### config.mk
export PLATFORM = asap7
export DESIGN_NAME = sr_latch_monitor
export DESIGN_NICKNAME = d
export VERILOG_FILES = /design/src/rtl/sr_latch_monitor.sv
export SDC_FILE = /design/constraint.sdc
export NUM_CORES = 1
export LEC_CHECK = 0
export BUFFER_PORTS_ARGS = -buffer_cell BUFx2_ASAP7_75t_R
export CAP_MARGIN = 20
export CORE_ASPECT_RATIO = 0.8
export CORE_UTILIZATION = 57
export CORNER = BC
export DETAILED_ROUTE_END_ITERATION = 8
export PLACE_DENSITY = 0.92
export SLEW_MARGIN = 10
export SYNTH_ARGS = -nofsm -noshare
export SYNTH_HDL_FRONTEND = slang
export SYNTH_SLANG_ARGS = --single-unit
### constraint.sdc
# times in ps, capacitances in fF
create_clock -name clk -period 270 [get_ports clk]
set_clock_uncertainty 10 [all_clocks]
set_input_delay 13.5 -clock clk [delete_from_list [all_inputs] [get_ports clk]]
set_output_delay 13.5 -clock clk [all_outputs]
set_load 3 [all_outputs]
### src/rtl/sr_latch_monitor.sv
// sr_latch_monitor
//   Watches an SR latch from the outside. The s/r commands driven to the latch
//   and the latch outputs q/q_bar are registered once. A reference model FSM
//   predicts q from the sampled commands, and a settle timer holds off checking
//   after each new hold command. Sticky error flags and saturating event
//   counters summarise what was seen.
//
// Ports
//   clk           rising-edge clock
//   reset_n       asynchronous active-low reset
//   s, r          commands driven to the observed latch
//   q, q_bar      observed latch outputs
//   clr           synchronous clear of counters and sticky flags
//   exp_q         model's expected q
//   exp_valid     model state is defined (HOLD0/HOLD1)
//   set_cnt       set commands seen (rising edges of s&~r)
//   rst_cnt       reset commands seen (rising edges of r&~s)
//   err_cnt       cycles with at least one error
//   err_mismatch  sticky: q differed from exp_q while checking
//   err_comp      sticky: q_bar was not the complement of q while checking
//   err_invalid   sticky: s and r were both high
//
// Model FSM states
//   state | meaning
//   UNK   | latch content unknown (after reset or after leaving INV)
//   HOLD0 | latch holds 0
//   HOLD1 | latch holds 1
//   INV   | s and r both asserted, outputs undefined

module sr_latch_monitor #(
    parameter int CNT_W  = 8,
    parameter int SETTLE = 2
) (
    input  logic             clk,
    input  logic             reset_n,
    input  logic             s,
    input  logic             r,
    input  logic             q,
    input  logic             q_bar,
    input  logic             clr,
    output logic             exp_q,
    output logic             exp_valid,
    output logic [CNT_W-1:0] set_cnt,
    output logic [CNT_W-1:0] rst_cnt,
    output logic [CNT_W-1:0] err_cnt,
    output logic             err_mismatch,
    output logic             err_comp,
    output logic             err_invalid
);

    typedef enum logic [1:0] {
        ST_UNK   = 2'd0,
        ST_HOLD0 = 2'd1,
        ST_HOLD1 = 2'd2,
        ST_INV   = 2'd3
    } state_t;

    localparam logic [3:0]       SETTLE_LD = 4'(SETTLE);
    localparam logic [CNT_W-1:0] CNT_MAX   = '1;
    localparam logic [CNT_W-1:0] CNT_ONE   = CNT_W'(1);

    // Sample stage
    logic s_q, r_q, q_q, q_bar_q;
    logic set_prev, rst_prev;

    state_t     state_q, state_d;
    logic [3:0] settle_q;

    logic set_cond, rst_cond;
    logic set_edge, rst_edge;
    logic settle_load;
    logic chk_en;
    logic hit_mismatch, hit_comp, hit_invalid, hit_any;

    always_ff @(posedge clk or negedge reset_n) begin
        if (!reset_n) begin
            s_q      <= 1'b0;
            r_q      <= 1'b0;
            q_q      <= 1'b0;
            q_bar_q  <= 1'b0;
            set_prev <= 1'b0;
            rst_prev <= 1'b0;
        end else begin
            s_q      <= s;
            r_q      <= r;
            q_q      <= q;
            q_bar_q  <= q_bar;
            set_prev <= set_cond;
            rst_prev <= rst_cond;
        end
    end

    assign set_cond = s_q & ~r_q;
    assign rst_cond = r_q & ~s_q;
    assign set_edge = set_cond & ~set_prev;
    assign rst_edge = rst_cond & ~rst_prev;

    // FSM: state register
    always_ff @(posedge clk or negedge reset_n) begin
        if (!reset_n) begin
            state_q <= ST_UNK;
        end else begin
            state_q <= state_d;
        end
    end

    // FSM: next state
    always_comb begin
        state_d = state_q;
        unique case ({s_q, r_q})
            2'b10:   state_d = ST_HOLD1;
            2'b01:   state_d = ST_HOLD0;
            2'b11:   state_d = ST_INV;
            default: state_d = (state_q == ST_INV) ? ST_UNK : state_q;
        endcase
    end

    // FSM: outputs
    always_comb begin
        exp_q     = 1'b0;
        exp_valid = 1'b0;
        unique case (state_q)
            ST_HOLD0: exp_valid = 1'b1;
            ST_HOLD1: begin
                exp_valid = 1'b1;
                exp_q     = 1'b1;
            end
            default: ;
        endcase
    end

    // Re-arm the settle timer on entry into a hold state, and also on a fresh
    // command that lands in the state already held (e.g. 10, 00, 10).
    assign settle_load = ((state_d == ST_HOLD1) && ((state_q != ST_HOLD1) || set_edge)) ||
                         ((state_d == ST_HOLD0) && ((state_q != ST_HOLD0) || rst_edge));

    always_ff @(posedge clk or negedge reset_n) begin
        if (!reset_n) begin
            settle_q <= 4'd0;
        end else if (settle_load) begin
            settle_q <= SETTLE_LD;
        end else if (settle_q != 4'd0) begin
            settle_q <= settle_q - 4'd1;
        end
    end

    assign chk_en       = exp_valid && (settle_q == 4'd0);
    assign hit_mismatch = chk_en && (q_q != exp_q);
    assign hit_comp     = chk_en && (q_bar_q != ~q_q);
    assign hit_invalid  = s_q & r_q;
    assign hit_any      = hit_mismatch | hit_comp | hit_invalid;

    always_ff @(posedge clk or negedge reset_n) begin
        if (!reset_n) begin
            set_cnt      <= '0;
            rst_cnt      <= '0;
            err_cnt      <= '0;
            err_mismatch <= 1'b0;
            err_comp     <= 1'b0;
            err_invalid  <= 1'b0;
        end else if (clr) begin
            set_cnt      <= '0;
            rst_cnt      <= '0;
            err_cnt      <= '0;
            err_mismatch <= 1'b0;
            err_comp     <= 1'b0;
            err_invalid  <= 1'b0;
        end else begin
            if (set_edge && (set_cnt != CNT_MAX)) begin
                set_cnt <= set_cnt + CNT_ONE;
            end
            if (rst_edge && (rst_cnt != CNT_MAX)) begin
                rst_cnt <= rst_cnt + CNT_ONE;
            end
            if (hit_any && (err_cnt != CNT_MAX)) begin
                err_cnt <= err_cnt + CNT_ONE;
            end
            err_mismatch <= err_mismatch | hit_mismatch;
            err_comp     <= err_comp | hit_comp;
            err_invalid  <= err_invalid | hit_invalid;
        end
    end

endmodule

Word-level counts from Yosys, hierarchy flattened
Index checks and enable logic that the tools add are counted. W data, S select, Z words.

Memories: 0. Input port bits: 7. ROM bits: 0. RAM bits: 0. Flip-flop bits (word level): 39. Bits in latches: 0. Word-level logic and storage cells: 81. Output and inout bits: 29.

Mux-type cells: 15. $lt $le $gt $ge: 0. Bitwise logic cells: 15. Div/mod/pow operators: 0. Add/sub/neg operators: 4. Shift operators: 0. Reductions and logical operators: 18. Equal/unequal tests: 15. Multiply operators: 0.

Operators by type and width (count): $mux W8 (6); $add A8 B1 Y8 const B (3); $ne A8 B8 Y1 const B (3); $eq A2 B2 Y1 const B (5); $logic_and A1 B1 Y1 (8); $mux W4 (2); $reduce_bool A2 Y1 (4); $eq A2 B1 Y1 const B (3); $pmux W2 S3 (1); $and A1 B1 Y1 (5); $mux W1 (5); $not A1 Y1 (5); $or A1 B1 Y1 (5); $logic_not A4 Y1 (1); $reduce_bool A4 Y1 (1); $sub A4 B1 Y4 const B (1); $logic_or A1 B1 Y1 (3); $mux W2 (1); $ne A1 B1 Y1 (2); $ne A2 B1 Y1 const B (1); $ne A2 B2 Y1 const B (1); $reduce_or A2 Y1 (1).

Logic depth before layout (Yosys ltp)
Gate-level depths: netlist of run 1.

Word-level depth: 10. Depth in mapped cells: 6. Gate-level depth less buffers: 5.

Least setup slack after synthesis of run 1
OpenSTA, ideal clock, no wires.

Path kind: reg2reg. Start: register state_q[0]. End: register err_cnt[4]. Arrival time: 191.1 ps. Cell stages (with the launch flop): 7. Clock period less this slack: 215.9 ps. Slack: 54.1 ps. Cell sequence: DFFASRHQNx1 > XOR2x1 > AND5x2 > AO32x2 > BUFx6f > AO21x1 > AND3x2.

Word-level cells in the longest chain between the ends: 9.

RTL lines: from (decl) (line 66) `state_t state_q, state_d;`; from (signal assigned) (line 103) `state_q <= state_d;`; $eq A2 B2 Y1 / $eq A2 B1 Y1 (equally long branches) (line 122) `unique case (state_q)`; $reduce_or A2 Y1 (no source line) (*); $mux W1 (*) (line 122); via exp_valid (line 42) `output logic exp_valid,`; $logic_and A1 B1 Y1 (*) (line 147) `assign chk_en = exp_valid && (settle_q == 4'd0);`; $logic_and A1 B1 Y1, on equally long branches (line 148, 149); $or A1 B1 Y1 (*) (2 in a row) (line 151) `assign hit_any = hit_mismatch | hit_comp | hit_invalid;`; $logic_and A1 B1 Y1 (*) (line 175) `if (hit_any && (err_cnt != CNT_MAX)) begin`; $reduce_bool A2 Y1 (no source line) (*); to (signal assigned) (line 176) `err_cnt <= err_cnt + CNT_ONE;`; to (decl) (line 45) `output logic [CNT_W-1:0] err_cnt,`.

The timed path passes the listed nets; every way through them passes the cells marked *. A chain may end at the register's enable or synchronous reset.

Final worst setup path of run 1
Start: register state_q[0]. End: register err_cnt[5].

Word-level cells in the longest chain between the ends: 9.

RTL lines (line): $eq A2 B2 Y1 / $eq A2 B1 Y1 (equally long branches) (122); $reduce_or A2 Y1 (no source line); $mux W1 (122); $logic_and A1 B1 Y1 (147); $logic_and A1 B1 Y1, on equally long branches (148, 149); $or A1 B1 Y1 (*) (2 in a row) (151); $logic_and A1 B1 Y1 (*) (175); $reduce_bool A2 Y1 (no source line) (*).

Mark *: on every way between the ends. The rest lies on a longest branch, timed or not.

==> out/results.tsv, run 1 <==
stage	metric	value	unit
finish	syn2layout_area_growth	25.6	%
critical_path	path_class	reg2reg	
placement	routabilityCongestion	0.499	
finish	drive_above_1_share	0.337	
placement	place_ws	56.1	ps
floorplanning	dieHeight	8.41	um
drt	vias	2106	
timing	setup_viol	0	
synth	ys_async_sr_fraction	1.00	
min_path	hold_path_class	in2async	
timing	hold_viol_final	0	
critical_path	cp-startpoint	state_q[0]	
drt	avgRoutedWirePerCell	1.50	um
synth	yosys_register_bits	39	
timing	worst-slew-pin-transition	98.9	ps
timing	layout_setup_ws	53.3	ps
global_routing	track_usage	0.0800	
clocking	clkTransAtPathRegs	27	ps
finish	fin_util	0.742	
placement	numPortBuffers	35	
clocking	ctsHoldBuffers	23	
floorplanning	ioPinCount	36	
floorplanning	start_util	0.591	
critical_path	worst_r2r_startpoint	state_q[0]	
finish	diodes	0	
drt	drt_pass1_iterations	4	
critical_path	arrival	234	ps
synth	ys_seq_area_frac	0.504	
floorplanning	die_w	10.0	um
placement	hpwl	368	um
floorplanning	die_area	84.3	um^2
synth	syn_inst	203	
finish	final_common_cell	BUFx2	
synth	synth_ff_type	DFFASRHQNx1	
clocking	clock_path_buffers	2	
clocking	clk_latency	39	ps
timing	drv_slew	0	
critical_path	worst_setup_path_end_kind	flop	
job	cap_violations	0	
clocking	cts_buffers	5	
drt	wirelength	520	um
power	leakage	17.2	nW
global_routing	grt_overflow_total	0	
synth	avgSynthCellArea	0.144	um^2
floorplanning	rows	23	
critical_path	cp_data_required_time	287	ps
floorplanning	core	49.6	um^2
clocking	tritoncts	done	
clocking	htree_levels	2	
power	vdd_drop_max	4.99	mV
finish	fillers	249	
timing	rsz0062_at_grt	false	
clocking	cts_resized	0	
finish	finalNetCount	307	
outcome	outcome	finished clean	
timing	hold_ws	0.558	ps
timing	fmax	4610	MHz
timing	period_needed	217	ps
finish	layout_common_cells	BUFx2 (63), INVx1 (42), DFFASRHQNx1 (39), TIEHIx1 (39), AND2x2 (14)	
drt	drt-initial-drc-count	56	
drt	drc	0	
synth	synth_area	29.3	um^2
timing	fin_tns_setup	0	ps
timing	fin_crit_sh	0.803	
drt	via_per_inst	6.09	
power	powerDensity	9700	nW/um^2
global_routing	grt_pass1_wl	869	um
timing	relSlewSlack	0.691	
synth	ys_types	29	
critical_path	cp-start-kind	flop	
drt	ant_nets	0	
global_routing	grt_max_degree	26	
global_routing	grt_pass1_vias	1971	
clocking	cts_root_buf	BUFx2	
clocking	cts_setup_buffers	0	
critical_path	worstPathMaxFanout	13	
finish	fin_cells	346	
clocking	clkSinkCount	39	
placement	dp.cells	316	
synth	ys_warn_count	1	
critical path, cell delays in order, from the launching register on:
cell and delay, ps:
DFFASRHQNx1 60, XOR2x1 23, AND5x2 32, AO32x2 39, AND4x1 27, AO21x1 13
sequential cells by signal (all words and copies together), names as in the netlist, 2 cells and up:
signal and cells:
err_cnt 8, settle_q 4, state_q 2, set_cnt 8
rst_cnt 8
layer usage:
metal | track usage | wire, um
M3 | 0.160 | 251
M5 | 0.0220 | 17
M7 | 0 | 0
M6 | 0 | 0
M2 | 0.181 | 184
M4 | 0.0306 | 67
kinds of logic (layout without fill, tap and decap cells):
logic type                after synthesis  in the layout  share of synthesized area
other                                   1             39                    0.00149
and+or+nand+nor                        78             78                      0.257
AOI/OAI and AO/OA                      27             27                      0.102
DFF                                    39             39                      0.504
buffers and inverters                  48            107                     0.0801
xor gates and xnor gates               10             10                     0.0552
worst paths after layout:
check / to / slack [ps] / cells past startpoint
worst max-delay path: err_cnt[5] / 53 / 5
worst min-delay path: err_cnt[7] / 0.6 / 4
worst max register to register: err_cnt[5] / 53 / 5
worst min register to register: rst_cnt[7] / 33 / 1
max in group asynchronous: settle_q[3] / 186 / 5
min in group clk: err_cnt[0] / 4 / 5
area by class of cell:
class,count,area (um^2),area share
Sequential cell,39,14.8,0.402
Multi-Input combinational cell,115,12.1,0.330
Inverter,42,1.84,0.0499
Tie cell,39,1.71,0.0463
Clock buffer,7,0.773,0.0210
Tap cell,46,1.34,0.0364
Timing Repair Buffer,58,4.23,0.115
through the flow:
stage	power [mW]	cell area [um^2]
after floorplan	0.207	31.0
after global placement	0.218	34.4
after detailed placement	0.219	34.4
after CTS	0.358	36.8
after global routing	0.367	36.8
final	0.357	36.8
where the power goes:
group,switching [mW],internal (mW)
logic,0.0369,0.0301
registers,0.0112,0.143
clock network,0.0688,0.0666
total,0.117,0.240
synthesized netlist by cell type (2+ instances only):
master,number,share of area
INVx1,42,0.063
DFFASRHQNx1,39,0.50
AND2x2,14,0.042
AND3x1,13,0.039
AO21x1,10,0.030
NAND2x1,10,0.030
OR3x1,9,0.027
OR4x1,9,0.031
XNOR2x2,9,0.049
NOR2x1,6,0.018
AND4x1,5,0.017
AOI21x1,5,0.020
BUFx2,5,0.012
OR5x1,5,0.020
OA21x2,4,0.014
AND3x2,3,0.010
OA211x2,2,0.0080
OAI21x1,2,0.0080
Power figures use the tool's default switching activity.
==> run 2: changes to the inputs <==
ABC_AREA = 1   (was not set)
CORE_UTILIZATION = 58   (was 57)
PLACE_DENSITY = 0.93   (was 0.92)
clock period = 230 ps   (was 270 ps; I/O delays follow)
==> run 2 against run 1 <==
First-iteration DRC count is 36% lower; combinational power grew to 3.0 times the previous value; synthesized cell count is 20% higher; critical path type unchanged; sequential share of layout area is 5.4 points lower; worst setup slack worse by 33 ps; largest power group unchanged; wire length is 12% higher; clock power is 4% lower; clock-buffer cell count is 1 lower; non-clock buffer count stayed put.
==> out/results.tsv, run 2 <==
stage	metric	value	unit	change
synth	synth.area.top_cells	DFFASRHQNx1 (43%), NAND2x1 (9.1%), XOR2x2 (7.4%)		was DFFASRHQNx1 (50%), INVx1 (6.3%), XNOR2x2 (4.9%)
floorplanning	ioPinCount	36		unchanged
floorplanning	die_area	95.1	um^2	was 84.3 um^2
global_routing	grt_pass1_vias	2272		was 1971
drt	avgRoutedWirePerCell	1.47	um	was 1.50 um
power	power.total	553	uW	was 357 uW
finish	finalInstanceArea	42.5	um^2	was 36.8 um^2
synth	ys_warn_count	1		unchanged
drt	ant_nets	0		unchanged
job	cap_violations	0		unchanged
critical_path	worstPathMaxFanout	6		was 13
placement	hpwl	435	um	was 368 um
timing	fin_crit_sh	0.912		was 0.803
clocking	clock_path_buffers	2		unchanged
finish	fin_cells	394		was 346
critical_path	worst_r2r_startpoint	set_cnt[1]		was state_q[0]
placement	dp.cells	367		was 316
timing	hold_viol_final	0		unchanged
floorplanning	core	58.0	um^2	was 49.6 um^2
finish	multiInputGateArea	17.8	um^2	was 12.1 um^2
critical_path	r2r-end	set_cnt[2]		was err_cnt[5]
drt	vias	2308		was 2106
floorplanning	start_util	0.600		was 0.591
clocking	clk_latency	40	ps	was 39 ps
timing	period_needed	210	ps	was 217 ps
synth	ys_types	20		was 29
finish	fillers	314		was 249
synth	synth_ff_type	DFFASRHQNx1		unchanged
clocking	htree_levels	2		unchanged
critical_path	arrival	227	ps	was 234 ps
power	powerDensity	13000	nW/um^2	was 9700 nW/um^2
timing	layout_setup_ws	20.1	ps	was 53.3 ps
floorplanning	dieHeight	8.93	um	was 8.41 um
placement	numPortBuffers	35		unchanged
drt	drt-initial-drc-count	36		was 56
power	vdd_drop_max	2.82	mV	was 4.99 mV
outcome	outcome	finished clean		unchanged
drt	drc	0		unchanged
placement	dpl_cell_area	40.6	um^2	was 34.4 um^2
timing	rsz0062_at_grt	false		unchanged
global_routing	grt_max_degree	40		was 26
synth	synth_largest_area_cell	DFFASRHQNx1		unchanged
critical_path	r2r_slack	20	ps	was 53 ps
global_routing	track_usage	0.0818		was 0.0800
finish	final_common_cell	BUFx2		unchanged
drt	drt_pass1_iterations	3		was 4
critical_path	cp_data_required_time	247	ps	was 287 ps
clocking	clkTransAtPathRegs	29	ps	was 27 ps
synth	yosys.cell_count.top_type	INVx1		unchanged
synth	synth_area	34.8	um^2	was 29.3 um^2
power	leakage	20.9	nW	was 17.2 nW
timing	fin_tns_setup	0	ps	unchanged
critical_path	worst_setup_path_end_kind	flop		unchanged
floorplanning	die_w	10.7	um	was 10.0 um
timing	setup_viol	0		unchanged
clocking	cts_root_buf	BUFx2		unchanged
clocking	cts_setup_buffers	0		unchanged
timing	hold_ws	0.427	ps	was 0.558 ps
clocking	cts_buffers	5		unchanged
drt	via_per_inst	5.86		was 6.09
clocking	cts_resized	0		unchanged
finish	regArea	14.8	um^2	unchanged
synth	ys_seq_area_frac	0.425		was 0.504
clocking	tritoncts	done		unchanged
finish	layout_common_cells	BUFx2 (60), INVx1 (40), DFFASRHQNx1 (39), TIEHIx1 (39), NAND2x1 (36)		was BUFx2 (63), INVx1 (42), DFFASRHQNx1 (39), TIEHIx1 (39), AND2x2 (14)
finish	largest_registers	err_cnt x8, rst_cnt x8, set_cnt x8		unchanged
synth	ys_async_sr_fraction	1.00		unchanged
finish	diodes	0		unchanged
clocking	clkSinkCount	39		unchanged
synth	synth.top_cell.area_share	0.425		was 0.504
timing	worst-slew-pin-transition	129	ps	was 98.9 ps
finish	syn2layout_area_growth	22.3	%	was 25.6%
synth	syn_inst	243		was 203
critical_path	ff2ff_path_depth	8		was 5
timing	fmax	4760	MHz	was 4610 MHz
synth	avgSynthCellArea	0.143	um^2	was 0.144 um^2
finish	drive_above_1_share	0.314		was 0.337
synth	yosys_register_bits	39		unchanged
global_routing	grt_pass1_wl	988	um	was 869 um
finish	fin_util	0.734		was 0.742
global_routing	grt_overflow_total	0		unchanged
min_path	hold_path_class	in2async		unchanged
synth	yosys-top-cells-count	INVx1 (40), DFFASRHQNx1 (39), NAND2x1 (36), NOR2x1 (21), XOR2x2 (16)		was INVx1 (42), DFFASRHQNx1 (39), AND2x2 (14), AND3x1 (13)
critical_path	crit_end	set_cnt[2]		was err_cnt[5]
finish	finalNetCount	350		was 307
critical_path	cp-startpoint	set_cnt[1]		was state_q[0]
critical_path	path_class	reg2reg		unchanged
timing	drv_slew	0		unchanged
placement	place_ws	23.6	ps	was 56.1 ps
placement	routabilityCongestion	0.527		was 0.499
timing	relSlewSlack	0.596		was 0.691
critical_path	cp-start-kind	flop		unchanged
drt	wirelength	580	um	was 520 um
floorplanning	rows	25		was 23
## run 2: cell types whose count changed after synthesis, sizes merged, moves of 6 or more
cell / before / now
NAND2: 10 / 41
OR3: 9 / 0
OR4: 9 / 0
AOI21: 5 / 14
AND2: 14 / 4
OAI21: 2 / 14
AND3: 16 / 8
XNOR2: 9 / 3
NOR2: 6 / 27
XOR2: 1 / 16
NAND3: 0 / 15
## run 2: layer usage
layer  vias to the layer above  track usage  part of all wire  wire length, um
M7                           -            0                 0                0
M6                           0            0                 0                0
M5                           0       0.0259             0.033               19
M4                          21       0.0323             0.097               56
M3                         110        0.166              0.50              290
M2                        1270        0.175              0.37              213
M1                         907            -                 -                -
## run 2: cell type report
| type | count | share of cell area |
|---|---|---|
| multi-input combinational | 157 | 0.418 |
| sequential | 39 | 0.347 |
| timing repair buffer | 58 | 0.101 |
| inverter | 43 | 0.0452 |
| tie | 39 | 0.0401 |
| tap | 50 | 0.0343 |
| clock buffer | 6 | 0.0103 |
| clock inverter | 2 | 0.00343 |
## run 2: kinds of logic after synthesis
group	synth area share
AND/OR/NAND/NOR	0.296
AO/OA/AOI/OAI	0.128
other	0.00126
buffers and inverters	0.0616
XOR/XNOR	0.0876
flip-flops	0.425
## run 2: what timing repair did
| item | in CTS | in global routing |
|---|---|---|
| setup endpoints to repair | 0 | 0 |
| hold buffers | 19 | 0 |
| hold endpoints to repair | 54 | 0 |
## run 2: report_power, final
part	total [mW]	switching [mW]	leakage (nW)	internal, mW
logic	0.204	0.115	16.4	0.0886
registers	0.220	0.0248	4.11	0.195
clock network	0.130	0.0896	0.359	0.0399
## run 2: worst min path at each step
stage | slack [ps] | end | cells after the start
2_1_floorplan | -15 | err_cnt[0] | 0
3_3_place_gp | 3 | q_bar_q | 1
3_5_place_dp | 3 | r_q | 1
4_1_cts | 4 | r_q | 5
5_1_grt | 3 | q_bar_q | 5
6_report | 0.4 | set_cnt[5] | 3
## run 2: critical path: stages, from the launching register on
cell and delay (ps):
DFFASRHQNx1 52, NOR2x1 22, NAND2x2 18, NOR2x2 13, NAND2x1 14, NOR2x1 15, AOI21x1 29, NAND3x1 12
NAND2x1 10
==> run 3: changes to the inputs <==
BUFFER_PORTS_ARGS = -buffer_cell BUFx4_ASAP7_75t_R   (was -buffer_cell BUFx2_ASAP7_75t_R)
CORE_UTILIZATION = 60   (was 58)
CTS_BUF_LIST = BUFx4_ASAP7_75t_R BUFx8_ASAP7_75t_R   (was not set)
PLACE_DENSITY = 0.95   (was 0.93)
SLEW_MARGIN = 20   (was 10)
==> run 3 against run 2 <==
Core utilization grew 6.3 points; register-to-register slack is essentially flat; sequential power is essentially flat; sequential cell count is the same; largest power group unchanged.
==> out/results.tsv, run 3 (synthesis results as in run 2) <==
stage	metric	value	unit	change
outcome	outcome	finished clean		unchanged
power	leakage	22.5	nW	was 20.9 nW
timing	fin_tns_setup	0	ps	unchanged
placement	numPortBuffers	35		unchanged
global_routing	track_usage	0.0831		was 0.0818
finish	diodes	0		unchanged
floorplanning	rows	24		was 25
finish	multiInputGateArea	17.8	um^2	unchanged
drt	wirelength	585	um	was 580 um
global_routing	grt_pass1_vias	2261		was 2272
global_routing	grt_overflow_total	0		unchanged
timing	rsz0062_at_grt	false		unchanged
drt	drc	0		unchanged
clocking	htree_levels	2		unchanged
critical_path	cp_data_required_time	249	ps	was 247 ps
timing	fin_crit_sh	0.909		was 0.912
finish	finalNetCount	352		was 350
clocking	clkSinkCount	39		unchanged
critical_path	worst_setup_path_end_kind	flop		unchanged
floorplanning	die_area	92.6	um^2	was 95.1 um^2
clocking	cts_root_buf	BUFx4		was BUFx2
drt	ant_nets	0		unchanged
global_routing	grt_max_degree	40		unchanged
floorplanning	dieHeight	8.81	um	was 8.93 um
drt	drt_pass1_iterations	3		unchanged
clocking	clkTransAtPathRegs	17	ps	was 29 ps
clocking	tritoncts	done		unchanged
drt	drt-initial-drc-count	55		was 36
finish	regArea	14.8	um^2	unchanged
timing	setup_viol	0		unchanged
critical_path	worstPathMaxFanout	6		unchanged
power	powerDensity	13400	nW/um^2	was 13000 nW/um^2
timing	hold_ws	4.34	ps	was 0.427 ps
clocking	cts_setup_buffers	0		unchanged
floorplanning	start_util	0.633		was 0.600
job	cap_violations	0		unchanged
global_routing	grt_pass1_wl	992	um	was 988 um
timing	relSlewSlack	0.582		was 0.596
floorplanning	core	54.9	um^2	was 58.0 um^2
finish	layout_common_cells	INVx1 (40), BUFx4 (40), DFFASRHQNx1 (39), TIEHIx1 (39), NAND2x1 (36)		was BUFx2 (60), INVx1 (40), DFFASRHQNx1 (39), TIEHIx1 (39), NAND2x1 (36)
timing	hold_viol_final	0		unchanged
global_routing	grt.m2_usage	0.173		was 0.175
global_routing	m4_usage	0.0288		was 0.0323
critical_path	cp-start-kind	flop		unchanged
timing	period_needed	209	ps	was 210 ps
timing	worst-slew-pin-transition	134	ps	was 129 ps
clocking	clock_path_buffers	2		unchanged
placement	hpwl	432	um	was 435 um
power	vdd_drop_max	3.59	mV	was 2.82 mV
drt	via_per_inst	5.99		was 5.86
global_routing	grt-busiest-layer	M3		was M2
drt	avgRoutedWirePerCell	1.49	um	was 1.47 um
timing	drv_slew	0		unchanged
finish	largest_registers	err_cnt x8, rst_cnt x8, set_cnt x8		unchanged
clocking	clk_latency	41	ps	was 40 ps
floorplanning	ioPinCount	36		unchanged
power	power.total	589	uW	was 553 uW
finish	fillers	248		was 314
clocking	ctsHoldBuffers	21		was 19
timing	fmax	4790	MHz	was 4760 MHz
placement	routabilityCongestion	0.532		was 0.527
finish	drive_above_1_share	0.316		was 0.314
min_path	hold_path_class	in2reg		was in2async
critical_path	arrival	228	ps	was 227 ps
critical_path	path_class	reg2reg		unchanged
finish	syn2layout_area_growth	26.0	%	was 22.3%
floorplanning	die_w	10.5	um	was 10.7 um
drt	vias	2356		was 2308
clocking	cts_buffers	5		unchanged
clocking	cts_resized	0		unchanged
global_routing	use_m3	0.179		was 0.166
==> run 3: changes by cell type in the layout (fill, tap and decap cells not counted) <==
cell   previous run  this run
BUFx4             0        40
BUFx2            60        21
INVx3             2         0
BUFx8             0         1
INVx2             3         4
==> run 3: path summary, 6_finish.rpt <==
kind                                  from    endpoint  slack (ps)  cells past startpoint
worst max register to register  set_cnt[0]  set_cnt[5]          21                      8
max in group asynchronous          reset_n  err_cnt[2]         173                      3
worst min-delay path                   clr  set_cnt[0]           4                      4
min in group asynchronous          reset_n  rst_cnt[2]           5                      3
worst max-delay path            set_cnt[0]  set_cnt[5]          21                      8
worst min register to register  set_cnt[7]  set_cnt[7]          36                      1
==> run 3: cell type report <==
cell class	instances	area share
tie cells	39	0.0389
clock inverters	1	0.00133
multi-input cells	157	0.406
well taps	48	0.0319
inverters	43	0.0439
repair buffers	60	0.124
clock buffers	6	0.0156
flip-flops and latches	39	0.337
==> run 3: per-layer routing <==
| layer | wire length, um | vias up |
|---|---|---|
| M4 | 58 | 22 |
| M1 | - | 910 |
| M6 | 0 | 0 |
| M3 | 300 | 140 |
| M5 | 13 | 0 |
| M2 | 212 | 1284 |
| M7 | 0 | - |
==> run 3: worst max-delay path: stages, from the launching register on <==
cell and delay, ps:
DFFASRHQNx1 51, NOR2x1 21, NAND2x2 19, NOR2x2 13
NAND2x1 15, NOR2x1 15, AOI21x1 29, NAND2x1 12
AOI21x1 10
==> run 3: report_power, final <==
part	leakage (nW)	switching (mW)	internal (mW)
combinational	17.9	0.116	0.0974
sequential	4.11	0.0249	0.196
clock	0.565	0.0813	0.0731
==> run 3: metrics by stage <==
step	setup WS (ps)	utilization	area, um^2	cells
6_report	21.0	0.798	43.8	393
3_5_place_dp	23.6	0.756	41.5	365
2_1_floorplan	27.5	-	36.4	281
4_1_cts	22.1	0.798	43.8	393
5_1_grt	14.7	0.798	43.8	393
3_3_place_gp	29.9	0.756	41.5	365
